**config.mk**
```make
export PLATFORM = ihp-sg13g2
export DESIGN_NAME = uart_getdata
export DESIGN_NICKNAME = d
export VERILOG_FILES = /design/src/rtl/uart_getdata.sv
export SDC_FILE = /design/constraint.sdc
export NUM_CORES = 1
export LEC_CHECK = 0
export CORE_UTILIZATION = 54
export DETAILED_ROUTE_END_ITERATION = 10
export DONT_BUFFER_PORTS = 1
export PLACE_DENSITY = 0.79
export SYNTH_ARGS = -nofsm -noshare
export SYNTH_HDL_FRONTEND = slang
export SYNTH_SLANG_ARGS = --single-unit
```
**constraint.sdc**
```tcl
create_clock -name clk -period 1.3 [get_ports clk]
set_clock_uncertainty 0.2 [all_clocks]
set_input_delay 0 -clock clk [delete_from_list [all_inputs] [get_ports clk]]
set_output_delay 0 -clock clk [all_outputs]
set_load 0.03 [all_outputs]
```
**src/rtl/uart_getdata.sv**
```systemverilog
// UART receive path: 2-flop synchronizer, oversampled 8N1 deframer with 2-of-3 majority voting,
// and a single-byte holding register with valid/overrun handshake.
module uart_getdata #(
    parameter int OS_RATE = 16
) (
    input  logic       clk,
    input  logic       rst_n,
    input  logic       rx,
    input  logic       os_tick,
    input  logic       rx_ack,
    output logic [7:0] rx_data,
    output logic       rx_done,
    output logic       rx_valid,
    output logic       frame_err,
    output logic       overrun,
    output logic       busy
);

    localparam int CW = $clog2(OS_RATE);
    localparam logic [CW-1:0] CntLast = CW'(OS_RATE - 1);
    localparam logic [CW-1:0] CntS0   = CW'(OS_RATE / 2 - 1);
    localparam logic [CW-1:0] CntS1   = CW'(OS_RATE / 2);
    localparam logic [CW-1:0] CntS2   = CW'(OS_RATE / 2 + 1);

    typedef enum logic [2:0] {StIdle, StStart, StData, StStop, StWaitHigh} state_e;

    state_e          r_state, w_state_next;
    logic [CW-1:0]   r_cnt, w_cnt_next, w_cnt_inc;
    logic [2:0]      r_bit, w_bit_next;
    logic [7:0]      r_shift, w_shift_next;
    logic [2:0]      r_samp;
    logic            r_rx_meta, r_rx_s, r_rx_prev;
    logic [7:0]      r_rx_data;
    logic            r_rx_done, r_rx_valid, r_frame_err, r_overrun;
    logic            w_fall, w_maj, w_maj_stop, w_load, w_ferr;

    function automatic logic maj3(input logic a, input logic b, input logic c);
        return (a & b) | (a & c) | (b & c);
    endfunction

    assign w_fall     = r_rx_prev & ~r_rx_s;
    assign w_maj      = maj3(r_samp[0], r_samp[1], r_samp[2]);
    // Stop decision happens on the third sample's tick, so the live line replaces samp[2].
    assign w_maj_stop = maj3(r_samp[0], r_samp[1], r_rx_s);
    assign w_cnt_inc  = (r_cnt == CntLast) ? '0 : r_cnt + 1'b1;

    always_ff @(posedge clk or negedge rst_n) begin
        if (!rst_n) begin
            r_rx_meta <= 1'b1;
            r_rx_s    <= 1'b1;
            r_rx_prev <= 1'b1;
        end else begin
            r_rx_meta <= rx;
            r_rx_s    <= r_rx_meta;
            r_rx_prev <= r_rx_s;
        end
    end

    always_ff @(posedge clk or negedge rst_n) begin
        if (!rst_n) begin
            r_state <= StIdle;
            r_cnt   <= '0;
            r_bit   <= '0;
            r_shift <= '0;
            r_samp  <= 3'b111;
        end else begin
            r_state <= w_state_next;
            r_cnt   <= w_cnt_next;
            r_bit   <= w_bit_next;
            r_shift <= w_shift_next;
            if (os_tick && r_state != StIdle) begin
                if (r_cnt == CntS0) r_samp[0] <= r_rx_s;
                if (r_cnt == CntS1) r_samp[1] <= r_rx_s;
                if (r_cnt == CntS2) r_samp[2] <= r_rx_s;
            end
        end
    end

    always_comb begin
        w_state_next = r_state;
        w_cnt_next   = r_cnt;
        w_bit_next   = r_bit;
        w_shift_next = r_shift;
        w_load       = 1'b0;
        w_ferr       = 1'b0;
        case (r_state)
            StIdle: begin
                w_cnt_next = '0;
                if (w_fall) w_state_next = StStart;
            end
            StStart: begin
                if (os_tick) begin
                    w_cnt_next = w_cnt_inc;
                    if (r_cnt == CntLast) begin
                        w_bit_next   = '0;
                        w_state_next = w_maj ? StIdle : StData;
                    end
                end
            end
            StData: begin
                if (os_tick) begin
                    w_cnt_next = w_cnt_inc;
                    if (r_cnt == CntLast) begin
                        w_shift_next = {w_maj, r_shift[7:1]};
                        if (r_bit == 3'd7) w_state_next = StStop;
                        else               w_bit_next   = r_bit + 1'b1;
                    end
                end
            end
            StStop: begin
                if (os_tick) begin
                    w_cnt_next = w_cnt_inc;
                    if (r_cnt == CntS2) begin
                        w_cnt_next = '0;
                        if (w_maj_stop) begin
                            w_load       = 1'b1;
                            w_state_next = StIdle;
                        end else begin
                            w_ferr       = 1'b1;
                            w_state_next = StWaitHigh;
                        end
                    end
                end
            end
            StWaitHigh: begin
                w_cnt_next = '0;
                if (r_rx_s) w_state_next = StIdle;
            end
            default: w_state_next = StIdle;
        endcase
    end

    always_ff @(posedge clk or negedge rst_n) begin
        if (!rst_n) begin
            r_rx_data   <= 8'h00;
            r_rx_done   <= 1'b0;
            r_rx_valid  <= 1'b0;
            r_frame_err <= 1'b0;
            r_overrun   <= 1'b0;
        end else begin
            r_rx_done   <= w_load;
            r_frame_err <= w_ferr;
            if (w_load) r_rx_data <= r_shift;
            r_rx_valid <= w_load | (r_rx_valid & ~rx_ack);
            // Set beats clear; ack with nothing held is ignored.
            if (w_load && r_rx_valid && !rx_ack) r_overrun <= 1'b1;
            else if (rx_ack && r_rx_valid)       r_overrun <= 1'b0;
        end
    end

    assign rx_data   = r_rx_data;
    assign rx_done   = r_rx_done;
    assign rx_valid  = r_rx_valid;
    assign frame_err = r_frame_err;
    assign overrun   = r_overrun;
    assign busy      = (r_state != StIdle);

endmodule

```
**ihp-sg13g2_excerpts/config.mk**
```make
# Some lines of ihp-sg13g2/config.mk
# The design's config.mk overrides what is set with ?=.
export DONT_USE_CELLS += \
sg13g2_lgcp_1 \
sg13g2_sighold \
sg13g2_slgcp_1 \
sg13g2_dfrbp_2
export CORE_MARGIN ?= 17.5
export PLACE_DENSITY ?= 0.65
export MIN_ROUTING_LAYER    ?= Metal2
export MAX_ROUTING_LAYER    ?= Metal5
```
**ihp-sg13g2_excerpts/tech.lef**
```lef
# Some lines of ihp-sg13g2/lef/sg13g2_tech.lef
LAYER Metal2
  TYPE ROUTING ;
  DIRECTION VERTICAL ;
  PITCH 0.48 ;
  WIDTH 0.20 ;
END Metal2
LAYER Metal3
  TYPE ROUTING ;
  DIRECTION HORIZONTAL ;
  PITCH 0.42 ;
  WIDTH 0.20 ;
END Metal3
LAYER Metal4
  TYPE ROUTING ;
  DIRECTION VERTICAL ;
  PITCH 0.48 ;
  WIDTH 0.20 ;
END Metal4
LAYER Metal5
  TYPE ROUTING ;
  DIRECTION HORIZONTAL ;
  PITCH 0.42 ;
  WIDTH 0.20 ;
END Metal5
# Some lines of ihp-sg13g2/lef/sg13g2_stdcell.lef
SITE CoreSite
  CLASS CORE ;
  SIZE 0.48 BY 3.78 ;
END CoreSite
```
**ihp-sg13g2_excerpts/setRC.tcl**
```tcl
# Some lines of ihp-sg13g2/setRC.tcl
# Resistance in kohm and capacitance in pF, per um of wire. Final timing uses extracted values instead.
set_layer_rc -layer Metal2 -resistance 2.53519E-03 -capacitance 1.69121E-04
set_layer_rc -layer Metal3 -resistance 1.54329E-03 -capacitance 1.82832E-04
set_layer_rc -layer Metal4 -resistance 6.31424E-04 -capacitance 1.66454E-04
set_layer_rc -layer Metal5 -resistance 6.84051E-04 -capacitance 8.57431E-05
set_wire_rc -signal -resistance 2.07259E-03 -capacitance 1.73072E-04
set_wire_rc -clock -resistance 2.48603E-03 -capacitance 1.44812E-04
```
**ihp-sg13g2_excerpts/cells.lib**
```liberty
/* Excerpt of the cell library that the flow read, with its values unchanged. Cells: for some kinds
   of gate, the type with the most total area after synthesis of run 1. It also covers part of the
   worst setup path after layout of run 1. Delay tables are given for some arcs of that path. The
   other tables are samples, cut to their first index points. Other cells, attributes and tables are
   omitted. */
/* ihp-sg13g2/lib/sg13g2_stdcell_typ_1p20V_25C.lib */
library (sg13g2_stdcell_typ_1p20V_25C) {
  delay_model : table_lookup;
  capacitive_load_unit (1,pf);
  leakage_power_unit : "1pW";
  time_unit : "1ns";
  voltage_unit : "1V";
  nom_temperature : 25;
  nom_voltage : 1.2;
  operating_conditions (sg13g2_stdcell_typ_1p20V_25C) {
    process : 1;
    temperature : 25;
    voltage : 1.2;
  }
  lu_table_template (TIMING_DELAY_7x7ds1) {
    variable_1 : input_net_transition;
    variable_2 : total_output_net_capacitance;
  }
  power_lut_template (passive_POWER_7x1ds1) {
    variable_1 : input_transition_time;
  }
  cell (sg13g2_a21oi_1) {
    area : 9.072;
    cell_leakage_power : 114.477;
    pin (Y) {
      direction : "output";
      function : "!((A1*A2)+B1)";
    }
    pin (A1) {
      direction : "input";
      capacitance : 0.00301392;
      rise_capacitance : 0.00298592;
      fall_capacitance : 0.00304192;
    }
    pin (A2) {
      direction : "input";
      capacitance : 0.00304949;
      rise_capacitance : 0.00309582;
      fall_capacitance : 0.00300316;
    }
    pin (B1) {
      direction : "input";
      capacitance : 0.00287829;
      rise_capacitance : 0.0029488;
      fall_capacitance : 0.00280779;
    }
  }
  cell (sg13g2_dfrbpq_1) {
    area : 48.9888;
    cell_leakage_power : 510.516;
    pin (Q) {
      direction : "output";
      function : "IQ";
    }
    pin (CLK) {
      direction : "input";
      capacitance : 0.00276968;
      rise_capacitance : 0.00296935;
      fall_capacitance : 0.00253673;
      internal_power () {
        rise_power (passive_POWER_7x1ds1) {
          index_1 ("0.0186, 0.0966, 0.174");
          values ( \
            "0.0110468, 0.0106605, 0.0106869" \
          );
        }
      }
    }
    pin (D) {
      direction : "input";
      capacitance : 0.00141962;
      rise_capacitance : 0.00140953;
      fall_capacitance : 0.00142972;
    }
    pin (RESET_B) {
      direction : "input";
      capacitance : 0.00508666;
      rise_capacitance : 0.00509659;
      fall_capacitance : 0.00507838;
    }
    ff (IQ,IQN) {
      clear : "RESET_B'";
      clocked_on : "CLK";
      next_state : "D";
    }
  }
  cell (sg13g2_dfrbpq_2) {
    area : 50.8032;
    pin (Q) {
      direction : "output";
      function : "IQ";
      timing () {
        related_pin : "CLK";
        timing_sense : non_unate;
        timing_type : rising_edge;
        cell_rise (TIMING_DELAY_7x7ds1) {
          index_1 ("0.0186, 0.0966, 0.174, 0.3294, 0.6408, 1.263, 2.5074");
          index_2 ("0.001, 0.0468, 0.078, 0.1296, 0.216, 0.36, 0.6");
          values ( \
            "0.167479, 0.239245, 0.282804, 0.354412, 0.474129, 0.673521, 1.006", \
            "0.205028, 0.276785, 0.320311, 0.392013, 0.511729, 0.711206, 1.04357", \
            "0.230715, 0.302456, 0.345941, 0.417511, 0.537241, 0.736556, 1.0695", \
            "0.269105, 0.340814, 0.384362, 0.455974, 0.575667, 0.774967, 1.10725", \
            "0.3243, 0.396061, 0.439583, 0.511148, 0.630938, 0.830225, 1.16242", \
            "0.400433, 0.47233, 0.515871, 0.587529, 0.707205, 0.906748, 1.23883", \
            "0.502744, 0.575123, 0.618683, 0.690349, 0.810033, 1.00941, 1.34157" \
          );
        }
      }
    }
    pin (CLK) {
      direction : "input";
      capacitance : 0.00277906;
      rise_capacitance : 0.00297907;
      fall_capacitance : 0.00254571;
    }
    pin (D) {
      direction : "input";
      capacitance : 0.00142328;
      rise_capacitance : 0.00141333;
      fall_capacitance : 0.00143324;
    }
    pin (RESET_B) {
      direction : "input";
      capacitance : 0.00513072;
      rise_capacitance : 0.00514108;
      fall_capacitance : 0.00512209;
    }
    ff (IQ,IQN) {
      clear : "RESET_B'";
      clocked_on : "CLK";
      next_state : "D";
    }
  }
  cell (sg13g2_mux2_1) {
    area : 18.144;
    cell_leakage_power : 246.339;
    pin (X) {
      direction : "output";
      function : "(!S*A0)+(S*A1)";
    }
    pin (A0) {
      direction : "input";
      capacitance : 0.00278055;
      rise_capacitance : 0.00282301;
      fall_capacitance : 0.00273808;
    }
    pin (A1) {
      direction : "input";
      capacitance : 0.00288461;
      rise_capacitance : 0.0029269;
      fall_capacitance : 0.00284232;
    }
    pin (S) {
      direction : "input";
      capacitance : 0.00505031;
      rise_capacitance : 0.00509659;
      fall_capacitance : 0.00500403;
    }
  }
  cell (sg13g2_nand3_1) {
    area : 9.072;
    pin (Y) {
      direction : "output";
      function : "!(A*B*C)";
      timing () {
        related_pin : "C";
        timing_sense : negative_unate;
        timing_type : combinational;
        cell_fall (TIMING_DELAY_7x7ds1) {
          index_1 ("0.0186, 0.0966, 0.174, 0.3294, 0.6408, 1.263, 2.5074");
          index_2 ("0.001, 0.0234, 0.039, 0.0648, 0.108, 0.18, 0.3");
          values ( \
            "0.0571511, 0.192513, 0.285443, 0.439264, 0.696317, 1.12471, 1.839", \
            "0.0828929, 0.223763, 0.317191, 0.471129, 0.728545, 1.15743, 1.87152", \
            "0.099889, 0.250183, 0.344842, 0.499122, 0.756678, 1.18554, 1.8998", \
            "0.123249, 0.295429, 0.395541, 0.55316, 0.811579, 1.24064, 1.95658", \
            "0.153729, 0.37037, 0.482429, 0.65214, 0.919915, 1.35218, 2.06685", \
            "0.191117, 0.4857, 0.621321, 0.817591, 1.11162, 1.56554, 2.29138", \
            "0.248953, 0.650458, 0.832689, 1.07665, 1.42319, 1.93123, 2.70611" \
          );
        }
      }
    }
    pin (A) {
      direction : "input";
      capacitance : 0.00287977;
      rise_capacitance : 0.00291574;
      fall_capacitance : 0.0028438;
    }
    pin (B) {
      direction : "input";
      capacitance : 0.00300949;
      rise_capacitance : 0.00311491;
      fall_capacitance : 0.00290407;
    }
    pin (C) {
      direction : "input";
      capacitance : 0.00297917;
      rise_capacitance : 0.00310025;
      fall_capacitance : 0.00285809;
    }
  }
  cell (sg13g2_nand4_1) {
    area : 10.8864;
    cell_leakage_power : 91.5718;
    pin (Y) {
      direction : "output";
      function : "!(A*B*C*D)";
    }
    pin (A) {
      direction : "input";
      capacitance : 0.00287103;
      rise_capacitance : 0.00290247;
      fall_capacitance : 0.00283958;
    }
    pin (B) {
      direction : "input";
      capacitance : 0.00301034;
      rise_capacitance : 0.00310698;
      fall_capacitance : 0.00291369;
    }
    pin (C) {
      direction : "input";
      capacitance : 0.00302907;
      rise_capacitance : 0.00313842;
      fall_capacitance : 0.00291972;
    }
    pin (D) {
      direction : "input";
      capacitance : 0.00299934;
      rise_capacitance : 0.00312127;
      fall_capacitance : 0.00287742;
    }
  }
  cell (sg13g2_nor2_1) {
    area : 7.2576;
    cell_leakage_power : 82.9235;
    pin (Y) {
      direction : "output";
      function : "!(A+B)";
    }
    pin (A) {
      direction : "input";
      capacitance : 0.00304068;
      rise_capacitance : 0.00301218;
      fall_capacitance : 0.00306918;
    }
    pin (B) {
      direction : "input";
      capacitance : 0.00291906;
      rise_capacitance : 0.00299277;
      fall_capacitance : 0.00284534;
    }
  }
  cell (sg13g2_nor3_1) {
    area : 9.072;
    pin (Y) {
      direction : "output";
      function : "!(A+B+C)";
      timing () {
        related_pin : "B";
        timing_sense : negative_unate;
        timing_type : combinational;
        cell_rise (TIMING_DELAY_7x7ds1) {
          index_1 ("0.0186, 0.0966, 0.174, 0.3294, 0.6408, 1.263, 2.5074");
          index_2 ("0.001, 0.0234, 0.039, 0.0648, 0.108, 0.18, 0.3");
          values ( \
            "0.0713288, 0.270165, 0.406929, 0.632144, 1.00944, 1.63824, 2.68612", \
            "0.0964829, 0.298894, 0.436026, 0.66196, 1.03993, 1.66866, 2.71678", \
            "0.112423, 0.325133, 0.462346, 0.688677, 1.06671, 1.69619, 2.74478", \
            "0.133441, 0.375226, 0.51581, 0.743072, 1.12124, 1.75103, 2.80035", \
            "0.161297, 0.45986, 0.614888, 0.851935, 1.23404, 1.86441, 2.91316", \
            "0.203621, 0.587076, 0.772111, 1.03961, 1.44614, 2.08793, 3.13766", \
            "0.268895, 0.768212, 1.00489, 1.33168, 1.80298, 2.50073, 3.58586" \
          );
        }
      }
    }
    pin (A) {
      direction : "input";
      capacitance : 0.00301098;
      rise_capacitance : 0.00297013;
      fall_capacitance : 0.00305182;
    }
    pin (B) {
      direction : "input";
      capacitance : 0.00302226;
      rise_capacitance : 0.00301265;
      fall_capacitance : 0.00303188;
    }
    pin (C) {
      direction : "input";
      capacitance : 0.00289876;
      rise_capacitance : 0.00297618;
      fall_capacitance : 0.00282134;
    }
  }
}
```
; Word-level counts from Yosys, hierarchy flattened
; Cells that the tools add are included.
[word_totals]
ff_bits = 36
wordCells = 103
[op_classes]
n_addsub = 2
n_eq_ne = 20
mux = 33
bitwise = 14
reduce_logical = 19
[ops]
columns = operator, n
row1 = $mux W3, 15
row2 = $ne A2 B2 Y1 const B, 10
row3 = $mux W4, 4
row4 = $pmux W3 S5, 1
row5 = $eq A4 B4 Y1 const B, 3
row6 = $pmux W4 S3, 1
row7 = $mux W1, 10
row8 = $reduce_and A9 Y1, 1
row9 = $and A1 B1 Y1, 7
row10 = $eq A3 B2 Y1 const B, 2
row11 = $eq A3 B3 Y1 const B, 2
row12 = $pmux W3 S2, 1
row13 = $reduce_and A2 Y1, 3
row14 = $reduce_and A3 Y1, 2
row15 = $reduce_and A6 Y1, 1
row16 = $reduce_bool A3 Y1, 2
row17 = $or A1 B1 Y1, 5
row18 = $add A4 B1 Y4 const B, 1
row19 = $eq A4 B3 Y1 const B, 1
row20 = $logic_and A1 B1 Y1, 4
row21 = $reduce_bool A2 Y1, 2
row22 = $reduce_or A2 Y1, 2
row23 = $add A3 B1 Y3 const B, 1
row24 = $eq A3 B1 Y1 const B, 1
row25 = other kinds (5), 6

; Depth between registers and ports, before layout
; Gate-level depths: netlist of run 1.
[depth]
ltp_word = 10
mapped_depth = 5

; Least setup slack after synthesis of run 1
; Ideal clock, no wire load.
[synth_path]
kind = reg-to-reg
start = register r_cnt[0]
end = register r_shift[0]
setup_ns = 0.122
arrival_ns = 1.043
setup_slack_ns = -0.065
path_stages_with_launch = 4
synth_period_minus_slack_ns = 1.365
cell_sequence = dfrbpq_1 -> nand3_1 -> nor4_2 -> mux2_1
[synth_via]
elab_chain_cells = 2
[synth_lines]
columns = element, line
row1 = "start, declared", 28  ; logic [CW-1:0] r_cnt, w_cnt_next, w_cnt_inc;
row2 = "start signal, assigned", 68  ; r_cnt <= w_cnt_next;
row3 = $eq A4 B4 Y1, 103  ; if (r_cnt == CntLast) begin
row4 = $reduce_and A3 Y1 (no source line), --
row5 = "end signal, assigned", 70  ; r_shift <= w_shift_next;
row6 = "end, declared", 30  ; logic [7:0] r_shift, w_shift_next;
; No other way between the ends.
; A chain may end at the register's enable or synchronous reset.

; Worst setup path after layout of run 1
[layout_path]
start = register r_cnt[2]
end = register r_bit[0]
[layout_via]
elab_chain_cells = 3
elab_cells_between_ends = 4
classes_between = eq/ne: 3 / reduce/logical: 1
[layout_lines]
columns = element, line
row1 = $eq A4 B4 Y1 *, "94, 103"
row2 = $ne A2 B2 Y1 (no source line), --
row3 = $reduce_and A6 Y1 (no source line) *, --
row4 = "end signal, assigned", 69  ; r_bit <= w_bit_next;
row5 = "end, declared", 29  ; logic [2:0] r_bit, w_bit_next;
; Mark *: on every way between the ends. The rest lies on a longest branch, timed or not.

; The excerpt's cells in the synthesized netlist of run 1
[synth_cells_by_type]
columns = cell, n, area_um2
row1 = dfrbpq_1, 36, 1763.6
row2 = mux2_1, 19, 344.7
row3 = a21oi_1, 10, 90.7
row4 = nand4_1, 7, 76.2
row5 = nor2_1, 9, 65.3
row6 = nand3_1, 7, 63.5
row7 = nor3_1, 6, 54.4
row8 = other types (16), 47, 440.9
row9 = all cells, 141, 2899.4

; Worst setup path after layout of run 1, arc by arc
; Loads are pin plus wire capacitance. Wire resistance can move a delay away from a plain table lookup.
[layout_path_start]
kind = reg-to-reg
launch_clock_arrival_ns = 0.2253
[layout_arcs]
columns = cell, arc, edge_in_out, wire_delay_in_ns, input_transition_ns, load_cap_pF, arc_delay_ns, out_arrival_ns
row1 = dfrbpq_2, CLK -> Q, rise -> rise, 0.0000, 0.0456, 0.0240, 0.2165, 0.4417
row2 = nand3_1, C -> Y, rise -> fall, 0.0001, 0.0604, 0.0161, 0.1643, 0.6062
row3 = nor3_1, B -> Y, fall -> rise, 0.0002, 0.1555, 0.0093, 0.1867, 0.7930
row4 = nor2b_1, B_N -> Y, rise -> rise, 0.0001, 0.1590, 0.0115, 0.1845, 0.9776
row5 = mux2_1, S -> X, rise -> fall, 0.0001, 0.1139, 0.0017, 0.1787, 1.1564
[layout_path_end]
arrival_ns = 1.1564
required_ns = 1.2091
setup_slack_ns = 0.0526

==> impl_metrics.py, run 1 <==
metrics = {
    "cells_and_area": {
        "layout-drive-gt1-share_pct": 13.8,
        "syn2layout_area_growth_pct": 16.8,
        "finalNonFillerCells": 181,
        "diodes": 0,
        "final_nets": 181,
    },
    "logic_synthesis": {
        "synth-seq-cells": 36,
        "syn_inst": 141,
        "syn_area_um2": 2900,
        "yosys_warnings": 1,
        "syn_nets": 146,
        "yosysUniqueCellTypes": 23,
        "synth_flop_cell": "dfrbpq_1",
        "ys_seq_area_share_pct": 60.8,
        "syn_area_per_cell_um2": 20.6,
    },
    "global_route": {
        "grt_max_degree": 37,
        "grt_overflow": 0,
        "grt_pass1_wl_mm": 7.76,
        "track_usage_pct": 6.06,
        "grt_pass1_vias": 1226,
        "antenna_found_initial": 0,
    },
    "drt": {
        "dr_wl_metal4_um": 431,
        "num_vias": 1191,
        "final_antenna_net_count": 0,
        "via_per_inst": 6.58,
        "wl_metal2_mm": 2.32,
        "drt-pass1-iter-count": 4,
        "wl_per_cell_um": 25.8,
        "wl_metal3_mm": 1.92,
        "drc": 0,
        "drtIter0Drc": 164,
        "drt_wl_total_mm": 4.66,
    },
    "min_path": {
        "hold_path_class": "in2reg",
        "hp-start": "rx_ack",
    },
    "cts": {
        "htreeDepth": 3,
        "cts_buffer_depth": 2,
        "root_buffer": "buf_4",
        "insertion_delay_ns": 0.23,
        "cts.sink_count": 36,
        "clk_pin_slew_ns": 0.05,
        "cts_buffers": 9,
        "cts_tree": "built",
    },
    "placed_design": {
        "dp_worst_setup_slack_ns": 0.0568,
        "port_buffers": 0,
        "dp_cells": 154,
        "gp_congestion": 0.466,
        "dp_hpwl_mm": 3.18,
    },
    "die": {
        "start_util_pct": 55.3,
        "coreArea_um2": 5240,
        "std_cell_rows": 19,
        "die_h_um": 108,
        "taps": 0,
        "ioPinCount": 18,
        "die_x_um": 108,
        "die_area_um2": 11700,
    },
    "sta": {
        "slew_viol_final": 0,
        "min_period_over_period_pct": 96.0,
        "timing.setup.tns_ns": 0,
        "fmax_mhz": 802,
        "max-slew-margin-rel_pct": 91.7,
        "rsz0062_at_grt": "yes",
        "tightest_slew_ns": 0.209,
        "setup_violations": 0,
        "drv_fanout": 1,
        "fin_ws_ns": 0.0526,
        "period_minus_slack_ns": 1.25,
        "whs_ns": 0.0388,
        "hold_viol": 0,
    },
    "worst_setup_path": {
        "worstPathRequired_ns": 1.21,
        "path_class": "reg2reg",
        "slowest_delay_ns": 0.22,
        "crit_path_start_kind": "flop",
        "end_kind": "flop",
        "critical_path_arrival_ns": 1.16,
        "slowest_stage": "dfrbpq_2",
        "startpoint": "r_cnt[2]$_DFFE_PN0P_",
        "r2r_start": "r_cnt[2]$_DFFE_PN0P_",
        "cp_max_fo": 4,
        "crit_chain": "nand3_1 -> nor3_1 -> nor2b_1 -> mux2_1",
    },
    "job": {
        "drv_cap": 0,
    },
    "outcome": {
        "outcome": "complete, but fails checks",
        "violations": "max-fanout violations",
    },
    "power_and_ir_drop": {
        "total_leakage_power_nw": 138,
        "power_density_nw_per_um2": 816,
        "peakVddDrop_mv": 4.24,
    },
}
logic make-up (layout without fill, tap and decap cells):
kind of cell    after synthesis  in the layout  share of synthesized area (%)
mux                          19             19                           11.9
compound gates               19             19                           6.45
buf+inv                      13             53                           2.88
flops                        36             36                           60.8
xor+xnor                      2              2                           1.00
simple gates                 52             52                           17.0
cell usage after synthesis, types with 3 or more instances:
| cell | number | area [um2] |
|---|---|---|
| a21oi_1 | 10 | 90.7 |
| buf_2 | 3 | 27.2 |
| dfrbpq_1 | 36 | 1760 |
| inv_1 | 9 | 49.0 |
| mux2_1 | 19 | 345 |
| nand2_1 | 5 | 36.3 |
| nand2b_1 | 5 | 45.4 |
| nand3_1 | 7 | 63.5 |
| nand4_1 | 7 | 76.2 |
| nor2_1 | 9 | 65.3 |
| nor2b_1 | 5 | 45.4 |
| nor3_1 | 6 | 54.4 |
| o21ai_1 | 6 | 54.4 |
sequential cells by signal (all words and copies together) (netlist names):
signal     flops
r_rx_s         1
rx_data        8
r_shift        8
r_samp         3
r_rx_meta      1
rx_done        1
r_cnt          4
r_state        3
r_rx_prev      1
r_bit          3
frame_err      1
rx_valid       1
overrun        1
cells in the final DEF (no fill, tap or decap), types with 2 or more instances in the layout:
cell type / instances
and3_1: 2
nor2_1: 9
dlygate4sd3_1: 6
buf_2: 2
nor2b_1: 4
dfrbpq_2: 4
nor4_1: 2
a21oi_1: 10
nor2b_2: 2
mux2_1: 19
buf_1: 19
o21ai_1: 6
inv_1: 13
nand3_1: 7
nand2b_1: 4
nor3_1: 5
buf_4: 12
dfrbpq_1: 32
a221oi_1: 2
nand4_1: 7
xnor2_1: 2
nand2_1: 4
worst max-delay path, delay by kind of cell, from the launching register on:
family / cells / cell delay, ns
flip-flops: 1 / 0.22
AND/OR/NAND/NOR: 3 / 0.53
multiplexers: 1 / 0.18
worst paths after layout:
check | end | slack, ns | depth (start not counted)
max | r_bit[0]$_DFFE_PN0P_ | 0.05 | 4
min | rx_valid$_DFF_PN0_ | 0.04 | 2
max reg2reg | r_bit[0]$_DFFE_PN0P_ | 0.05 | 4
min reg2reg | rx_data[0]$_DFFE_PN0P_ | 0.12 | 1
max in group asynchronous | r_shift[3]$_DFFE_PN0P_ | 0.64 | 2
min in group asynchronous | r_cnt[3]$_DFFE_PN0P_ | 0.23 | 2
timing repair:
| item | in CTS | in global routing |
|---|---|---|
| setup buffers | 0 | 3 |
| endpoints found under the hold margin | 61 | 36 |
| hold buffers | 5 | 2 |
| gates resized for setup | 0 | 8 |
| setup endpoints to repair | 0 | 20 |
layer usage:
metal | vias up | GRT usage, % | share of wire [%]
Metal2 | 514 | 16.1 | 50
Metal4 | 0 | 0.163 | 9.2
Metal3 | 71 | 8.96 | 41
Metal5 | - | 0 | 0
Metal1 | 606 | - | -
power by group:
part | switching (W) | internal, W
clock | 0.000267 | 0.000289
combinational | 0.000245 | 0.000195
sequential | 0.0000890 | 0.00168
total | 0.000601 | 0.00216
metrics by stage:
stage          instance area (um2)  util [%]  power [W]
2_1_floorplan                 2900         -    0.00202
3_3_place_gp                  3010      57.4    0.00212
3_5_place_dp                  3010      57.4    0.00216
4_1_cts                       3270      62.3    0.00272
5_1_grt                       3390      64.6    0.00289
6_report                      3390      64.6    0.00277
layout make-up:
cell class | count | area (um2)
Timing Repair Buffer | 28 | 321
Fill cell | 243 | 1850
Sequential cell | 36 | 1770
Clock buffer | 12 | 152
Clock inverter | 4 | 21.8
Inverter | 9 | 49.0
Multi-Input combinational cell | 92 | 1070
(Power assumes the default switching activity.)
==> inputs of run 2 (changes only) <==
--- a/config.mk
+++ b/config.mk
@@ -5,10 +5,10 @@
 export SDC_FILE = /design/constraint.sdc
 export NUM_CORES = 1
 export LEC_CHECK = 0
-export CORE_UTILIZATION = 54
+export CORE_UTILIZATION = 60
 export DETAILED_ROUTE_END_ITERATION = 10
 export DONT_BUFFER_PORTS = 1
-export PLACE_DENSITY = 0.79
+export PLACE_DENSITY = 0.83
 export SYNTH_ARGS = -nofsm -noshare
 export SYNTH_HDL_FRONTEND = slang
 export SYNTH_SLANG_ARGS = --single-unit
==> constraint.sdc (replaced) <==
create_clock -name clk -period 1.42 [get_ports clk]
set_clock_uncertainty 0.2 [all_clocks]
set_input_delay 0 -clock clk [delete_from_list [all_inputs] [get_ports clk]]
set_output_delay 0 -clock clk [all_outputs]
set_load 0.03 [all_outputs]
==> impl_metrics.py, run 2 (same netlist as run 1, synthesis figures left out) <==
metrics = {
    "cells_and_area": {
        "layout.cells.most_common": "dfrbpq_1",
        "syn2layout_area_growth_pct": 11.1,
        "diodes": 0,
        "final_nets": 180,
        "multiInputGateArea_um2": 1050,
        "most-common-layout-cells": "dfrbpq_1 (36), mux2_1 (19), buf_1 (19)",
        "final_util_pct": 68.5,
        "regArea_um2": 1760,
        "finalNonFillerCells": 177,
        "fillers": 217,
        "layout-drive-gt1-share_pct": 7.34,
    },
    "cts": {
        "cts_buffer_depth": 2,
        "clk_pin_slew_ns": 0.06,
        "htreeDepth": 3,
        "cts_buffers": 9,
        "cts.repair.resized": 0,
        "root_buffer": "buf_2",
        "insertion_delay_ns": 0.24,
        "cts_tree": "built",
        "cts.sink_count": 36,
    },
    "global_route": {
        "grt_pass1_vias": 1167,
        "grt_max_degree": 37,
        "antenna_found_initial": 0,
        "track_usage_pct": 6.08,
        "grt_overflow": 0,
        "grt_pass1_wl_mm": 7.16,
    },
    "drt": {
        "wl_metal3_mm": 1.80,
        "num_vias": 1189,
        "dr_wl_metal4_um": 183,
        "drt-pass1-iter-count": 4,
        "via_per_inst": 6.72,
        "final_antenna_net_count": 0,
        "wl_per_cell_um": 25.1,
        "drt_wl_total_mm": 4.45,
        "wl_metal2_mm": 2.46,
        "drtIter0Drc": 142,
        "drc": 0,
    },
    "sta": {
        "hold_viol": 0,
        "period_minus_slack_ns": 1.33,
        "fin_ws_ns": 0.0938,
        "timing.setup.tns_ns": 0,
        "max-slew-margin-rel_pct": 91.1,
        "drv_fanout": 0,
        "fmax_mhz": 754,
        "min_period_over_period_pct": 93.4,
        "tightest_slew_ns": 0.223,
        "slew_viol_final": 0,
        "rsz0062_at_grt": "no",
        "setup_violations": 0,
    },
    "placed_design": {
        "dp_hpwl_mm": 3.15,
        "gp_congestion": 0.455,
        "dp_worst_setup_slack_ns": 0.116,
        "port_buffers": 0,
        "dp_cells": 152,
    },
    "die": {
        "die_x_um": 105,
        "ioPinCount": 18,
        "start_util_pct": 61.7,
        "coreArea_um2": 4700,
        "die_h_um": 105,
        "die_area_um2": 10900,
        "std_cell_rows": 18,
        "taps": 0,
    },
    "outcome": {
        "outcome": "finished, final reports clean",
    },
    "worst_setup_path": {
        "end_kind": "flop",
        "cp_max_fo": 8,
        "worst_r2r_endpoint": "r_shift[5]$_DFFE_PN0P_",
        "worstPathRequired_ns": 1.34,
        "r2r_start": "r_cnt[3]$_DFFE_PN0P_",
        "ff2ff_setup_slack_ns": 0.09,
        "crit_path_start_kind": "flop",
        "critical_path_arrival_ns": 1.24,
        "rr_worst_depth": 5,
        "path_class": "reg2reg",
    },
    "power_and_ir_drop": {
        "switching_share_pct": 22.0,
        "power_density_nw_per_um2": 721,
        "p_total_w": 0.00232,
        "p_sw_w": 0.000510,
        "power.internal_w": 0.00181,
        "peakVddDrop_mv": 7.82,
        "sequentialPowerShare_pct": 68.4,
        "pwr-share-comb_pct": 16.3,
        "clockPowerShare_pct": 15.4,
        "total_leakage_power_nw": 109,
    },
    "min_path": {
        "hold_path_class": "in2reg",
        "hold_depth": 2,
        "min_to": "rx_valid$_DFF_PN0_",
        "hp-start": "rx_ack",
    },
    "job": {
        "drv_cap": 0,
    },
}
==> run 2: timing repair <==
| action | 4_1_cts | 5_1_grt |
|---|---|---|
| setup buffers | 0 | 0 |
| hold endpoints to repair | 65 | 0 |
| hold buffers | 6 | 0 |
==> run 2: how the worst max path moves through the flow <==
stage	start	endpoint	slack, ns	cells after the start
floorplan	r_cnt[0]$_DFFE_PN0P_	r_shift[0]$_DFFE_PN0P_	0.05	3
global placement	r_cnt[3]$_DFFE_PN0P_	r_shift[3]$_DFFE_PN0P_	0.17	5
detailed placement	r_cnt[3]$_DFFE_PN0P_	r_shift[3]$_DFFE_PN0P_	0.12	5
CTS	rst_n	r_shift[4]$_DFFE_PN0P_	0.06	1
global route	r_cnt[1]$_DFFE_PN0P_	r_shift[3]$_DFFE_PN0P_	0.01	4
finish	r_cnt[3]$_DFFE_PN0P_	r_shift[5]$_DFFE_PN0P_	0.09	5
==> run 2: power by group through the flow <==
stage | clock (W) | combinational, W | sequential (W)
floorplan | 0 | 0.000236 | 0.00161
global route | 0.000401 | 0.000424 | 0.00160
CTS | 0.000365 | 0.000371 | 0.00159
global placement | 0 | 0.000327 | 0.00161
finish | 0.000357 | 0.000378 | 0.00159
detailed placement | 0 | 0.000343 | 0.00161
==> run 2: final cells by class <==
type / count / area share (%)
flip-flops and latches: 36 / 54.7
multi-input cells: 92 / 32.7
repair buffers: 27 / 7.88
clock buffers: 9 / 2.53
inverters: 9 / 1.52
clock inverters: 4 / 0.676
==> run 2: critical path, cell delays in order, from the launching register on <==
cell and delay, ns:
dfrbpq_1 0.19, buf_1 0.13, nand2_1 0.13, nor4_2 0.17
buf_2 0.19, mux2_1 0.18
==> run 2: stage by stage <==
| step | instance area [um2] | hold slack (ns) |
|---|---|---|
| detailed placement | 2980 | -0.148 |
| global route | 3220 | 0.000940 |
| floorplan | 2900 | -0.149 |
| CTS | 3180 | 0.0110 |
| finish | 3220 | 0.0194 |
| global placement | 2980 | -0.148 |
==> run 2: layer usage <==
metal	track usage [%]	share of wire [%]	vias to the layer above
Metal1	-	-	596
Metal2	17.1	55	551
Metal3	8.29	40	40
Metal4	0.135	4.1	2
Metal5	0	0.090	-
==> inputs of run 3 (changes only) <==
--- a/config.mk
+++ b/config.mk
@@ -5,6 +5,7 @@
 export SDC_FILE = /design/constraint.sdc
 export NUM_CORES = 1
 export LEC_CHECK = 0
+export ABC_AREA = 1
 export CORE_UTILIZATION = 60
 export DETAILED_ROUTE_END_ITERATION = 10
 export DONT_BUFFER_PORTS = 1
==> impl_metrics.py, run 3 <==
metrics = {
    "global_route": {
        "grt_max_degree": 37,
        "track_usage_pct": 5.79,
        "grt_pass1_vias": 1191,
        "grt_pass1_wl_mm": 6.90,
        "antenna_found_initial": 0,
        "grt_overflow": 0,
    },
    "placed_design": {
        "gp_congestion": 0.460,
        "dp_hpwl_mm": 2.98,
        "place_area_um2": 3020,
        "port_buffers": 0,
    },
    "cells_and_area": {
        "syn2layout_area_growth_pct": 11.7,
        "stdcell_area_um2": 3350,
        "final_util_pct": 70.3,
        "diodes": 0,
        "layout-drive-gt1-share_pct": 10.0,
        "final_nets": 223,
        "layout.cells.most_common": "nand2_1",
        "most-common-layout-cells": "nand2_1 (42), dfrbpq_1 (36), inv_1 (31)",
    },
    "power_and_ir_drop": {
        "power_density_nw_per_um2": 662,
        "p_total_w": 0.00222,
        "peakVddDrop_mv": 6.42,
        "total_leakage_power_nw": 110,
    },
    "job": {
        "drv_cap": 0,
    },
    "logic_synthesis": {
        "yosys.area.top_type": "dfrbpq_1",
        "synthMuxAreaShare_pct": 0,
        "yosys.area_share.simple_pct": 22.8,
        "yosysUniqueCellTypes": 21,
        "ys_seq_area_share_pct": 58.7,
        "syn_inst": 188,
        "yosys_warnings": 1,
        "syn_nets": 193,
        "synth-seq-cells": 36,
        "synth.top_cell.area_share_pct": 58.7,
        "syn_area_per_cell_um2": 16.0,
        "synth-xor-area-share_pct": 0.967,
        "yosys.cell_count.top_type": "nand2_1",
        "synthTopCellsByCount": "nand2_1 (42), dfrbpq_1 (36), inv_1 (27), nor2_1 (20), o21ai_1 (17)",
        "synth_top_cells_by_area": "dfrbpq_1 (59%), nand2_1 (10%), o21ai_1 (5.1%)",
        "syn_area_um2": 3000,
        "synth_flop_cell": "dfrbpq_1",
        "synth_comb_area_leader": "simple AND/OR/NAND/NOR gates",
        "synth_compound_area_share_pct": 10.5,
    },
    "die": {
        "start_util_pct": 63.0,
        "taps": 0,
        "die_x_um": 106,
        "coreArea_um2": 4770,
        "die_h_um": 106,
        "die_area_um2": 11200,
        "std_cell_rows": 18,
        "ioPinCount": 18,
    },
    "drt": {
        "num_vias": 1253,
        "drc": 0,
        "drt_wl_total_mm": 4.37,
        "drt-pass1-iter-count": 4,
        "via_per_inst": 5.70,
        "drtIter0Drc": 92,
        "final_antenna_net_count": 0,
        "wl_per_cell_um": 19.9,
    },
    "worst_setup_path": {
        "crit_path_start_kind": "flop",
        "worstPathRequired_ns": 1.30,
        "slowest_delay_ns": 0.24,
        "crit_chain": "nand2_2 -> nor2_2 -> nand3_1 -> nor2_2 -> buf_1 -> nand2_2 -> o21ai_1",
        "cp_max_fo": 6,
        "critical_path_arrival_ns": 1.19,
        "path_class": "reg2reg",
        "end_kind": "flop",
        "slowest_stage": "dfrbpq_1",
    },
    "cts": {
        "htreeDepth": 3,
        "root_buffer": "buf_4",
        "insertion_delay_ns": 0.22,
        "cts_buffers": 9,
        "clk_pin_slew_ns": 0.04,
        "cts_tree": "built",
        "cts.sink_count": 36,
        "cts_buffer_depth": 2,
    },
    "outcome": {
        "outcome": "finished, final reports clean",
    },
    "sta": {
        "min_period_over_period_pct": 92.0,
        "max-slew-margin-rel_pct": 90.9,
        "setup_violations": 0,
        "rsz0062_at_grt": "no",
        "drv_fanout": 0,
        "period_minus_slack_ns": 1.31,
        "hold_viol": 0,
        "tightest_slew_ns": 0.229,
        "slew_viol_final": 0,
        "fmax_mhz": 765,
        "timing.setup.tns_ns": 0,
    },
    "min_path": {
        "hold_path_class": "reg2reg",
    },
}
## run 3: changes by cell type after synthesis, sizes merged, moves of 6 or more
cell   before  now
nand2       5   46
mux2       19    0
inv         9   27
nor2        9   22
o21ai       6   17
nand4       7    0
a21oi      10   16
## run 3: worst paths after layout
path	start	to	slack, ns	cells after the start
setup / recovery	r_cnt[1]$_DFFE_PN0P_	r_shift[6]$_DFFE_PN0P_	0.11	7
setup reg to reg	r_cnt[1]$_DFFE_PN0P_	r_shift[6]$_DFFE_PN0P_	0.11	7
hold / removal	r_rx_s$_DFF_PN1_	r_rx_prev$_DFF_PN1_	0.03	0
min in group asynchronous	rst_n	rx_data[6]$_DFFE_PN0P_	0.27	2
hold reg to reg	r_rx_s$_DFF_PN1_	r_rx_prev$_DFF_PN1_	0.03	0
max in group asynchronous	rst_n	rx_data[0]$_DFFE_PN0P_	0.45	3
## run 3: kinds of logic after synthesis
kind of cell              Yosys count
AOI/OAI and AO/OA                  34
xor gates and xnor gates            2
buffers and inverters              30
and+or+nand+nor                    86
DFF                                36
## run 3: where the power goes
group / internal [W] / switching [W] / total [W]
Clock: 0.000240 / 0.000228 / 0.000468
Combinational: 0.0000936 / 0.000183 / 0.000277
Sequential: 0.00142 / 0.0000492 / 0.00147
Total: 0.00176 / 0.000460 / 0.00222
## run 3: worst max-delay path, delay by kind of cell (launching register included)
family | cells | cell delay (ns)
simple gates | 5 | 0.53
buf+inv | 1 | 0.16
compound gates | 1 | 0.05
flops | 1 | 0.24
## run 3: area by class of cell
| class | count | area, um2 |
|---|---|---|
| Sequential cell | 36 | 1760 |
| Fill cell | 211 | 1420 |
| Multi-Input combinational cell | 122 | 1040 |
| Timing Repair Buffer | 22 | 250 |
| Inverter | 27 | 147 |
| Clock buffer | 9 | 131 |
| Clock inverter | 4 | 21.8 |
## run 3: metrics by stage
stage	worst slack [ns]	std cells	hold slack, ns
finish	0.113	220	0.0294
global route	0.00236	220	0.0238
CTS	0.0642	210	0.0308
detailed placement	0.0901	191	-0.144
global placement	0.149	191	-0.144
floorplan	0.255	188	-0.149
## run 3: per-layer routing
metal / track usage [%] / wire (um)
Metal2: 13.9 / 2280
Metal3: 9.57 / 1950
Metal4: 0.264 / 141
Metal5: 0 / 0
## run 3: timing repair
action / 4_1_cts / 5_1_grt
endpoints found under the hold margin: 65 / 0
setup endpoints to repair: 0 / 9
setup buffers: 0 / 4
gates resized for setup: 0 / 3
hold buffers: 6 / 0
